`src/rtl/video_scan_counter_pkg.sv`:
```
// Shared timing constants and helpers for the character-rate video scan counter.
// H is {HPE, H5..H0}; V is {V5..V0, VC, VB, VA}.
package video_scan_counter_pkg;

  localparam logic [6:0] H_PRESET    = 7'h40;
  localparam logic [6:0] H_LAST      = 7'h7F;
  localparam logic [6:0] H_VIS       = 7'h58;
  localparam logic [6:0] HSYNC_START = 7'h49;
  localparam logic [6:0] HSYNC_END   = 7'h4C;

  localparam logic [8:0] V_START_NTSC = 9'h0FA;
  localparam logic [8:0] V_START_PAL  = 9'h0C8;
  localparam logic [8:0] V_LAST       = 9'h1FF;
  localparam logic [8:0] VBL_END      = 9'h100;
  localparam logic [8:0] VBL_START    = 9'h1C0;
  localparam logic [8:0] VSYNC_START  = 9'h1E0;
  localparam logic [8:0] VSYNC_END    = 9'h1E3;

  function automatic logic [8:0] v_start(input logic pal);
    return pal ? V_START_PAL : V_START_NTSC;
  endfunction

endpackage

```
`src/rtl/video_scan_counter_cnt4_sync.sv`:
```
// 4-bit synchronous counter with parallel load, EP/ET enables and ripple-free TC.
// The asynchronous clear forces a per-instance value so frame counters can reset to their start line.
module cnt4_sync #(
  parameter logic [3:0] ClrVal = 4'h0
) (
  input  logic       clk,
  input  logic       clr,
  input  logic       load,
  input  logic       ep,
  input  logic       et,
  input  logic [3:0] d,
  output logic [3:0] q,
  output logic       tc
);

  always_ff @(posedge clk or posedge clr) begin
    if (clr) begin
      q <= ClrVal;
    end else if (load) begin
      q <= d;
    end else if (ep && et) begin
      q <= q + 4'd1;
    end
  end

  assign tc = et && (q == 4'hF);

endmodule

```
`src/rtl/video_scan_counter.sv`:
```
// Horizontal/vertical scan counter built from cascaded cnt4_sync stages,
// with registered blank/sync decodes aligned to the counter values.
module video_scan_counter
  import video_scan_counter_pkg::*;
#(
  parameter bit PAL = 1'b0
) (
  input  logic       CLK,
  input  logic       CLR,
  input  logic       CE,
  output logic [6:0] H,
  output logic [8:0] V,
  output logic       HBL,
  output logic       VBL,
  output logic       HSYNC,
  output logic       VSYNC,
  output logic       HTC,
  output logic       VTC
);

  localparam logic [8:0] VS = v_start(PAL);

  logic [3:0] hl_q, hh_q, vl_q, vm_q, vh_q;
  logic       hl_tc, hh_tc, vl_tc, vm_tc, vh_tc;
  logic       h_load, v_load;
  logic [6:0] h_load_val, h_next;
  logic [8:0] v_next;

  assign H = {hh_q[2:0], hl_q};
  assign V = {vh_q[0], vm_q, vl_q};

  assign HTC = CE && (H == H_LAST);
  assign VTC = HTC && (V == V_LAST);

  // Any value outside the 0x40..0x7F run (including the unused top bit) re-enters at the preset.
  assign h_load     = CE && (!hh_q[2] || hh_q[3] || (H == H_LAST));
  assign h_load_val = ((H == H_LAST) && !hh_q[3]) ? 7'h00 : H_PRESET;
  assign v_load     = HTC && ((V == V_LAST) || (V < VS) || (|vh_q[3:1]));

  cnt4_sync #(.ClrVal(4'h0)) u_h_lo (
    .clk(CLK), .clr(CLR), .load(h_load), .ep(CE), .et(1'b1),
    .d(h_load_val[3:0]), .q(hl_q), .tc(hl_tc)
  );

  cnt4_sync #(.ClrVal(4'h0)) u_h_hi (
    .clk(CLK), .clr(CLR), .load(h_load), .ep(CE), .et(hl_tc),
    .d({1'b0, h_load_val[6:4]}), .q(hh_q), .tc(hh_tc)
  );

  cnt4_sync #(.ClrVal(VS[3:0])) u_v_lo (
    .clk(CLK), .clr(CLR), .load(v_load), .ep(HTC), .et(1'b1),
    .d(VS[3:0]), .q(vl_q), .tc(vl_tc)
  );

  cnt4_sync #(.ClrVal(VS[7:4])) u_v_mid (
    .clk(CLK), .clr(CLR), .load(v_load), .ep(HTC), .et(vl_tc),
    .d(VS[7:4]), .q(vm_q), .tc(vm_tc)
  );

  cnt4_sync #(.ClrVal({3'b000, VS[8]})) u_v_hi (
    .clk(CLK), .clr(CLR), .load(v_load), .ep(HTC), .et(vm_tc),
    .d({3'b000, VS[8]}), .q(vh_q), .tc(vh_tc)
  );

  // Decodes are taken from the next counter value so they settle on the same edge as H/V.
  always_comb begin
    h_next = H;
    if (h_load) begin
      h_next = h_load_val;
    end else if (CE) begin
      h_next = H + 7'd1;
    end
    v_next = V;
    if (v_load) begin
      v_next = VS;
    end else if (HTC) begin
      v_next = V + 9'd1;
    end
  end

  always_ff @(posedge CLK or posedge CLR) begin
    if (CLR) begin
      HBL   <= 1'b1;
      VBL   <= 1'b1;
      HSYNC <= 1'b0;
      VSYNC <= 1'b0;
    end else begin
      HBL   <= h_next < H_VIS;
      VBL   <= (v_next < VBL_END) || (v_next >= VBL_START);
      HSYNC <= (h_next >= HSYNC_START) && (h_next <= HSYNC_END);
      VSYNC <= (v_next >= VSYNC_START) && (v_next <= VSYNC_END);
    end
  end

  logic unused_tc;
  assign unused_tc = hh_tc ^ vh_tc;

endmodule
```
`config.mk`:
```
export PLATFORM = ihp-sg13g2
export DESIGN_NAME = video_scan_counter
export DESIGN_NICKNAME = d
export VERILOG_FILES = /design/src/rtl/video_scan_counter_pkg.sv /design/src/rtl/video_scan_counter_cnt4_sync.sv /design/src/rtl/video_scan_counter.sv
export SDC_FILE = /design/constraint.sdc
export NUM_CORES = 1
export LEC_CHECK = 0
export ABC_AREA = 1
export BUFFER_PORTS_ARGS = -buffer_cell sg13g2_buf_2
export CAP_MARGIN = 20
export CORE_MARGIN = 22
export CORE_UTILIZATION = 55
export DETAILED_ROUTE_END_ITERATION = 7
export GPL_TIMING_DRIVEN = 0
export PLACE_DENSITY = 0.8
export SYNTH_ARGS = -nofsm -noshare
export SYNTH_HDL_FRONTEND = slang
export SYNTH_SLANG_ARGS = --single-unit
```
`constraint.sdc`:
```
create_clock -name CLK -period 1.8 [get_ports CLK]
set_clock_uncertainty 0.15 [all_clocks]
set_input_delay 0.36 -clock CLK [delete_from_list [all_inputs] [get_ports CLK]]
set_output_delay 0.36 -clock CLK [all_outputs]
set_load 0.01 [all_outputs]
```
# ---- Word-level counts from Yosys, hierarchy flattened
# Index checks and enable logic that the tools add are counted.
dict set report totals {
  register_bits 24
  latchBits 0
  ramBits 0
  rom_bits 0
  word_cells 68
  n_memories 0
}
dict set report classes {
  n_addsub 7
  n_mul 0
  div 0
  order_cmp 8
  eq_ne 5
  shift 0
  mux 15
  bitwise_logic 0
  reduce_logical 24
}
# operator count
set ops {}
lappend ops {{2-to-1 mux 4 bit} 10}
lappend ops {{2-to-1 mux 7 bit} 3}
lappend ops {{adder 4 x 1 -> 4 bit, second input constant} 5}
lappend ops {{greater-or-equal comparator 9 bit, second input constant} 2}
lappend ops {{2-to-1 mux 9 bit} 2}
lappend ops {{equality test 4 bit, second input constant} 3}
lappend ops {{logical AND 1 bit} 11}
lappend ops {{nonzero test 2 bit} 5}
lappend ops {{adder 9 x 1 -> 9 bit, second input constant} 1}
lappend ops {{equality test 9 bit, second input constant} 1}
lappend ops {{less-or-equal comparator 9 bit, second input constant} 1}
lappend ops {{< comparator 9 x 8 -> 1 bit, second input constant} 1}
lappend ops {{< comparator 9 bit, second input constant} 1}
lappend ops {{adder 7 x 1 -> 7 bit, second input constant} 1}
lappend ops {{equality test 7 bit, second input constant} 1}
lappend ops {{greater-or-equal comparator 7 bit, second input constant} 1}
lappend ops {{less-or-equal comparator 7 bit, second input constant} 1}
lappend ops {{< comparator 7 bit, second input constant} 1}
lappend ops {{logical OR 1 bit} 5}
lappend ops {{OR reduction 3 bit} 1}
lappend ops {{logical NOT 1 bit} 2}

# ---- Depth between registers and ports, before layout
# Gate-level depths: netlist (run 1).
dict set report logic_depth {
  depth_word 7
  mapped_depth 11
}

# ---- Modules after synthesis
# A second synthesis (run 1) with hierarchy kept.
dict set report unflattened {
  hier_cells 254
  hier_area_um2 3062.6
}
# module n_inst cells_per_inst area_per_inst_um2 seq_area_each_um2
set by_module_without_submodules {}
lappend by_module_without_submodules {{cnt4_sync (u_h_hi ...)} 3 34 444.5 196.0}
lappend by_module_without_submodules {video_scan_counter 1 71 763.9 196.0}
lappend by_module_without_submodules {{cnt4_sync (u_v_lo)} 1 42 506.2 196.0}
lappend by_module_without_submodules {{cnt4_sync (u_v_mid)} 1 39 459.0 196.0}

# ---- Worst setup path before layout (run 1)
# Ideal clock, no wire load.
dict set report synth_path {
  path_type {in2out}
  start {input CE}
  end {output VTC}
  t_arrival_ps 848
  slack_ps 442
  stages 6
  path_buffers 1
  path_cell_list {nor2b_2 -> nand2_2 -> nor2b_2 -> buf_8 -> nand3_1 -> inv_1}
}
dict set report synth_via {
  elab_chain_cells 2
}
# element line
set synth_lines {}
lappend synth_lines {{start, declared} video_scan_counter.sv:10} ;# input logic CE,
lappend synth_lines {{logical AND 1 bit} video_scan_counter.sv:32} ;# assign HTC = CE && (H == H_LAST);
lappend synth_lines {{net HTC} video_scan_counter.sv:17} ;# output logic HTC,
lappend synth_lines {{logical AND 1 bit} video_scan_counter.sv:33} ;# assign VTC = HTC && (V == V_LAST);
lappend synth_lines {{end, declared} video_scan_counter.sv:18} ;# output logic VTC
# The timed path passes the listed nets, and every way through them passes these cells.

# ---- Final worst setup path (run 1)
dict set report layout_path {
  start {input CE}
  end {output VTC}
}
dict set report layout_via {
  elab_chain_cells 2
}
# element line
set layout_lines {}
lappend layout_lines {{logical AND 1 bit} video_scan_counter.sv:32}
lappend layout_lines {{logical AND 1 bit} video_scan_counter.sv:33}
# Every way passes these cells.

==> qor.txt, run 1 <==
Run status: complete, no violations
Worst Hold Depth: 2
CTS buffer count: 5
WHS Endpoint: u_h_hi.q[3]
Final net count: 192
Mapped cell area: 2300 um2
Synth top area share: 51.2%
Lkg Pwr: 94.7 nW
N_taps: 0
Average routed wire per standard cell: 20.6 um
Metal4 wire length: 120 um
Port bufs: 24
Rel. slew slack: 91.6%
Fmax: 0.602 GHz
Startpoint type of the worst setup path: input pin
Largest stage delay on the critical path: 0.13 ns
Mapped Cells: 151
Synth-to-Final Area Change: 14.3%
Clock sink count: 24
Area of the multi-input gates: 938 um2
Yosys reg bits: 24
Switching Share: 19.2%
Hpwl dp: 3140 um
RR Endpoint: VSYNC
CP max stage cell: nor2b_2
Avg Inst Size Synth: 15.2 um2
H-tree depth: 2
Worst r2r path cells: 12
CTS Root Cell: buf_2
Min-delay src: u_h_hi.q[3]
Number of global-route vias before repair: 1,056
NetSw: 0.216 mW
First-pass GRT wire length: 6230 um
Clock transition at path regs: 0.06 ns
Sequential cell area: 1180 um2
Post-Syn Nets: 154
Critical Path Fanout Max: 8
Antenna violations before repair: 0
Number of I/O pins: 25
RSZ-0062 raised after global routing: false
Slew @ Worst Pin: 0.210 ns
Hold Crit Class: flop to flop
Fill cell count: 188
Die area: 11,800 um2
DRT Metal2 WL: 2010 um
Final ANT Viol Nets: 0
PnR Total Power: 1.13 mW
Row cnt: 16
Chip width: 109 um
Kind of critical path: input pin to output pin
Crit end category: output pin
Drt drc: 0
Worst R2R Setup Slack: 0.39 ns
Vias per inst: 5.51
Post-synth top area cell: dfrbpq_1
Share of cells above drive strength 1: 31.6%
Seq pwr share: 71.4%
CTS max path bufs: 2
Initial Util: 59.0%
Pre-antenna DRT Iters: 4
CTS tree: done
Endpoints failing setup: 0
P_int: 0.909 mW
Die extent in y: 109 um
Pin count of the biggest net entering global routing: 9
Worst EP arrival: 1.15 ns
Ranking of synthesized cells by area: dfrbpq_1 51%, nand2_1 5.4%, nand2_2 4.7%, inv_1 4.5%, nand3_1 4.3%
Pwr dens: 429 nW/um2
Buf+Inv Stages, Crit Path: 5
Pins over their fanout limit: 0
Sum of negative setup slack: 0 ns
CP delay by family, top: buffers and inverters
Sequential share of the synthesized area: 51.2%
Routability congestion estimate: 0.530
Max_cap viols: 0
Skew-Pair Late Insertion Delay: 0.20 ns
Final wirelength: 3850 um
Combinational Power Share: 14.3%
Critical path required time: 1.29 ns
Total GRT Usage: 4.74%
Detailed-route via count: 1,030
Min Tclk post-route: 1.66 ns
Core region area: 3890 um2
DRT iter0 DRCs: 62
Max VDD drop: 0.00611 V
Yosys warning total: 1
# hold bufs at CTS: 0
Hold Fails Final Rpt: 0
Worst R2R Start: u_h_lo.q[0]
Distinct cells, synth: 23
Critical-path cell list: buf_2 -> nor2b_2 -> nand2_2 -> nor2b_2 -> buf_8 -> buf_4 -> nand3_1 -> inv_1 -> buf_2
Period Utilization, post-route: 92.3%
Grt ovf: 0
Routed Metal3 length: 1720 um
Power share of the clock group: 14.3%
Pins Over Slew Limit: 0
# diodes: 0
-- metal layers --
| layer | part of all wire [%] | track usage, % | vias up |
|---|---|---|---|
| Metal1 | - | - | 566 |
| Metal2 | 52 | 11.9 | 441 |
| Metal3 | 45 | 7.55 | 23 |
| Metal4 | 3.1 | 0 | 0 |
| Metal5 | 0 | 0 | - |
-- placed cells by master, fill, tap and decap left out, types with 2 or more instances in the layout --
master	n
o21ai_1	5
a21o_1	3
nor2_1	13
buf_1	10
dfrbpq_1	20
nand2_1	17
nand2b_1	3
nor3_1	4
buf_2	29
nor2_2	8
xnor2_1	4
inv_2	2
nand3_1	11
inv_1	19
dfrbpq_2	4
nor2b_2	2
a21oi_1	7
nor2b_1	9
nand2_2	10
-- cell type report --
| class | count | share of cell area, % |
|---|---|---|
| sequential | 24 | 45.1 |
| multi-input combinational | 100 | 35.8 |
| timing repair buffer | 31 | 10.5 |
| inverter | 22 | 4.91 |
| buffer | 5 | 2.01 |
| clock buffer | 5 | 1.73 |
-- logic make-up after synthesis --
group	Yosys count	share of synthesized area (%)
flops	24	51.2
xor+xnor	4	2.53
simple gates	80	31.3
compound gates	16	7.04
buf+inv	27	7.91
-- worst max path at each step --
| stage | end | depth (start not counted) | from |
|---|---|---|---|
| floorplan | VTC | 6 | CE |
| global route | VTC | 9 | u_h_lo.q[3] |
| detailed placement | VTC | 9 | CE |
| global placement | VTC | 8 | CE |
| finish | VTC | 9 | CE |
| CTS | VTC | 9 | u_h_lo.q[0] |
-- power by group through the flow --
| stage | clock [mW] | combinational [mW] | sequential, mW |
|---|---|---|---|
| 5_1_grt | 0.187 | 0.184 | 0.807 |
| 6_report | 0.161 | 0.161 | 0.803 |
| 2_1_floorplan | 0 | 0.0930 | 0.815 |
| 4_1_cts | 0.165 | 0.166 | 0.799 |
| 3_3_place_gp | 0 | 0.158 | 0.809 |
| 3_5_place_dp | 0 | 0.165 | 0.813 |
-- worst register-to-register path, stage by stage (launching register included) --
cell and delay (ns):
dfrbpq_2 0.23, nand2_2 0.07, nor2b_2 0.07, nand2_2 0.08
nor2b_2 0.07, buf_8 0.09, buf_4 0.11, nand2_2 0.09
nand2_2 0.05, nand3_1 0.08, nor2b_1 0.09, nand2_1 0.07
nor2b_1 0.05
-- sequential cells by signal, summed over array words and instances, names as in the netlist --
name and cells:
VBL 1, VSYNC 1, HSYNC 1, u_v_hi.q 4, u_h_hi.q 4, HBL 1, u_v_lo.q 4, u_v_mid.q 4
u_h_lo.q 4
-- through the flow --
step	area [um2]	setup WS [ns]	utilization, %	std cells	hold WS (ns)
after global routing	2620	0.0246	67.4	187	0.142
after global placement	2510	0.228	64.6	175	0.112
after CTS	2600	0.0382	66.9	186	0.129
final	2620	0.139	67.4	187	0.127
after floorplan	2300	0.442	-	151	0.0978
after detailed placement	2560	0.000854	65.7	181	0.111
-- what timing repair did --
action,4_1_cts,5_1_grt
setup buffers,0,1
pin swaps,0,1
gates resized for setup,1,5
setup endpoints to repair,1,1
-- synthesized netlist by cell type --
library cell	n
buf_1	4
nand3_1	11
nor2b_1	9
dfrbpq_1	24
inv_2	2
nand2_2	10
inv_4	1
a21o_1	3
buf_8	1
nor2b_2	2
inv_1	19
xnor2_1	4
a21oi_1	7
nand2_1	17
nand4_1	1
nand2b_1	3
nor4_1	1
nor2_1	13
nor3_1	4
o21ai_1	5
nor2_2	8
and3_1	1
a21oi_2	1
Power figures use the tool's default switching activity.
==> run 2, diff against run 1 <==
--- a/config.mk
+++ b/config.mk
@@ -13,6 +13,7 @@
 export DETAILED_ROUTE_END_ITERATION = 7
 export GPL_TIMING_DRIVEN = 0
 export PLACE_DENSITY = 0.8
+export REMOVE_ABC_BUFFERS = 1
 export SYNTH_ARGS = -nofsm -noshare
 export SYNTH_HDL_FRONTEND = slang
 export SYNTH_SLANG_ARGS = --single-unit
==> run 2 against run 1 <==
  * First-iteration DRC count fell by 55%
  * Sequential power barely moved
  * Global-route usage decreased by 0.15 points
  * Design area down 2.2%
  * Power down 1.3%
  * Largest cell class unchanged
  * Largest power group unchanged
  * Highest routed layer unchanged
==> qor.txt, run 2 (same netlist as run 1, synthesis figures left out) <==
Total GRT Usage: 4.59% (-0.15 points)
N_taps: 0 (unchanged)
Max_cap viols: 0 (unchanged)
Pwr dens: 433 nW/um2 (+0.90%)
Run status: complete, no violations
Lkg Pwr: 94.1 nW (-0.65%)
Worst R2R Setup Slack: 0.46 ns (+0.07 ns)
H-tree depth: 2 (unchanged)
Period Utilization, post-route: 92.7% (+0.43 points)
Pin count of the biggest net entering global routing: 9 (unchanged)
Final ANT Viol Nets: 0 (unchanged)
Hold Fails Final Rpt: 0 (unchanged)
Row cnt: 16 (unchanged)
Worst r2r path cells: 11 (-1)
Final wirelength: 3790 um (-1.8%)
Die extent in y: 109 um (unchanged)
Pins over their fanout limit: 0 (unchanged)
Critical-path cell list: buf_2 -> nor2b_2 -> nand2_2 -> nor2b_2 -> buf_4 -> nand3_1 -> inv_1 -> buf_2
Port bufs: 24 (unchanged)
DRT iter0 DRCs: 28 (-55%)
Fmax: 0.599 GHz (-0.47%)
Worst EP arrival: 1.16 ns (about the same)
Vias per inst: 5.48 (-0.54%)
Worst Hold Depth: 2 (unchanged)
Buf+Inv Stages, Crit Path: 4 (-1)
Core region area: 3890 um2 (unchanged)
Skew-Pair Late Insertion Delay: 0.19 ns (about the same)
Hpwl dp: 3120 um (-0.47%)
Min-delay src: u_h_hi.q[3]
Slew @ Worst Pin: 0.203 ns (-0.00684 ns)
CTS Root Cell: buf_2
CTS max path bufs: 2 (unchanged)
Startpoint type of the worst setup path: input pin
RSZ-0062 raised after global routing: false
Die area: 11,800 um2 (unchanged)
WHS Endpoint: u_h_hi.q[3]
Number of I/O pins: 25 (unchanged)
Initial Util: 59.0% (unchanged)
Drt drc: 0 (unchanged)
Most frequent cells in the layout: 29 x buf_2, 23 x dfrbpq_1, 19 x inv_1, 17 x nand2_1, 13 x nor2_1
Endpoints failing setup: 0 (unchanged)
Rel. slew slack: 91.9% (+0.27 points)
Worst R2R Start: u_h_lo.q[1]
Final Core Density: 66.0% (-1.5 points)
Finished Layout Cells: 182 (-2.7%)
Routability congestion estimate: 0.528 (-0.30%)
Placed Instances: 175 (-3.3%)
Average routed wire per standard cell: 20.8 um (+0.91%)
Grt ovf: 0 (unchanged)
Antenna violations before repair: 0 (unchanged)
Sum of negative setup slack: 0 ns (unchanged)
Clock sink count: 24 (unchanged)
Pins Over Slew Limit: 0 (unchanged)
Hold Crit Class: flop to flop
Share of cells above drive strength 1: 30.2% (-1.3 points)
# diodes: 0 (unchanged)
Kind of critical path: input pin to output pin
Place WS: -0.0116 ns (-0.0124 ns)
RR Endpoint: VSYNC
Chip width: 109 um (unchanged)
Max VDD drop: 0.00302 V (-51%)
Final net count: 187 (-2.6%)
Crit end category: output pin
CTS tree: done
Pre-antenna DRT Iters: 4 (unchanged)
CTS buffer count: 5 (unchanged)
Origin of the worst setup path: CE
Number of global-route vias before repair: 1,044 (-1.1%)
Critical Path Fanout Max: 8 (unchanged)
Detailed-route via count: 997 (-3.2%)
CP delay by family, top: simple AND/OR/NAND/NOR gates
Min Tclk post-route: 1.67 ns (+0.00782 ns)
Largest stage delay on the critical path: 0.14 ns (about the same)
Clock transition at path regs: 0.06 ns (about the same)
Hold WS: 0.134 ns (+0.00696 ns)
Commonest non-fill, non-tap cell in the layout: buf_2
First-pass GRT wire length: 6090 um (-2.2%)
CP max stage cell: nor2b_2
Final WS setup: 0.131 ns (-0.00782 ns)
Synth-to-Final Area Change: 11.8%
Critical path required time: 1.29 ns (about the same)
run 2: cell types whose count changed in the layout (fill, tap and decap cells not counted):
cell | previous run | this run
dfrbpq_1 | 20 | 23
buf_8 | 1 | 0
buf_1 | 10 | 6
dfrbpq_2 | 4 | 1
run 2: how the worst max path moves through the flow:
stage | endpoint | slack, ns | cells past startpoint
floorplan | VTC | 0.37 | 5
global placement | VTC | 0.13 | 7
detailed placement | VTC | -0.01 | 8
CTS | VTC | 0.04 | 8
global route | VTC | 0.03 | 7
finish | VTC | 0.13 | 8
run 2: power breakdown:
group	switching [mW]	internal, mW
Combinational	0.0826	0.0734
Sequential	0.0303	0.773
Clock	0.0957	0.0555
run 2: cell type report:
class / instances / area (um2)
multi-input combinational: 100 / 938
sequential: 24 / 1180
fill: 205 / 1320
inverter: 22 / 129
timing repair buffer: 31 / 276
clock buffer: 5 / 45.4
run 2: per-layer routing:
layer	part of all wire, %	routed length, um	vias up	global-route usage (%)
Metal5	0	0	-	0
Metal4	0.58	22	0	0
Metal3	46	1730	6	7.43
Metal2	54	2030	439	11.4
Metal1	-	-	552	-
run 2: metrics by stage:
step	instance area (um2)	total power, mW
finish	2570	1.11
global route	2570	1.16
CTS	2540	1.12
detailed placement	2500	0.975
global placement	2460	0.963
floorplan	2240	0.903
run 2: what timing repair did:
item,CTS,global route
hold buffers,0,0
gates cloned,0,0
setup buffers,0,2
gates resized for setup,1,2
endpoints found under the setup margin,1,1
run 2: worst min-delay path: stages, from the launching register on:
cell and delay [ns]:
dfrbpq_1 0.18, inv_1 0.04, nor2_1 0.03
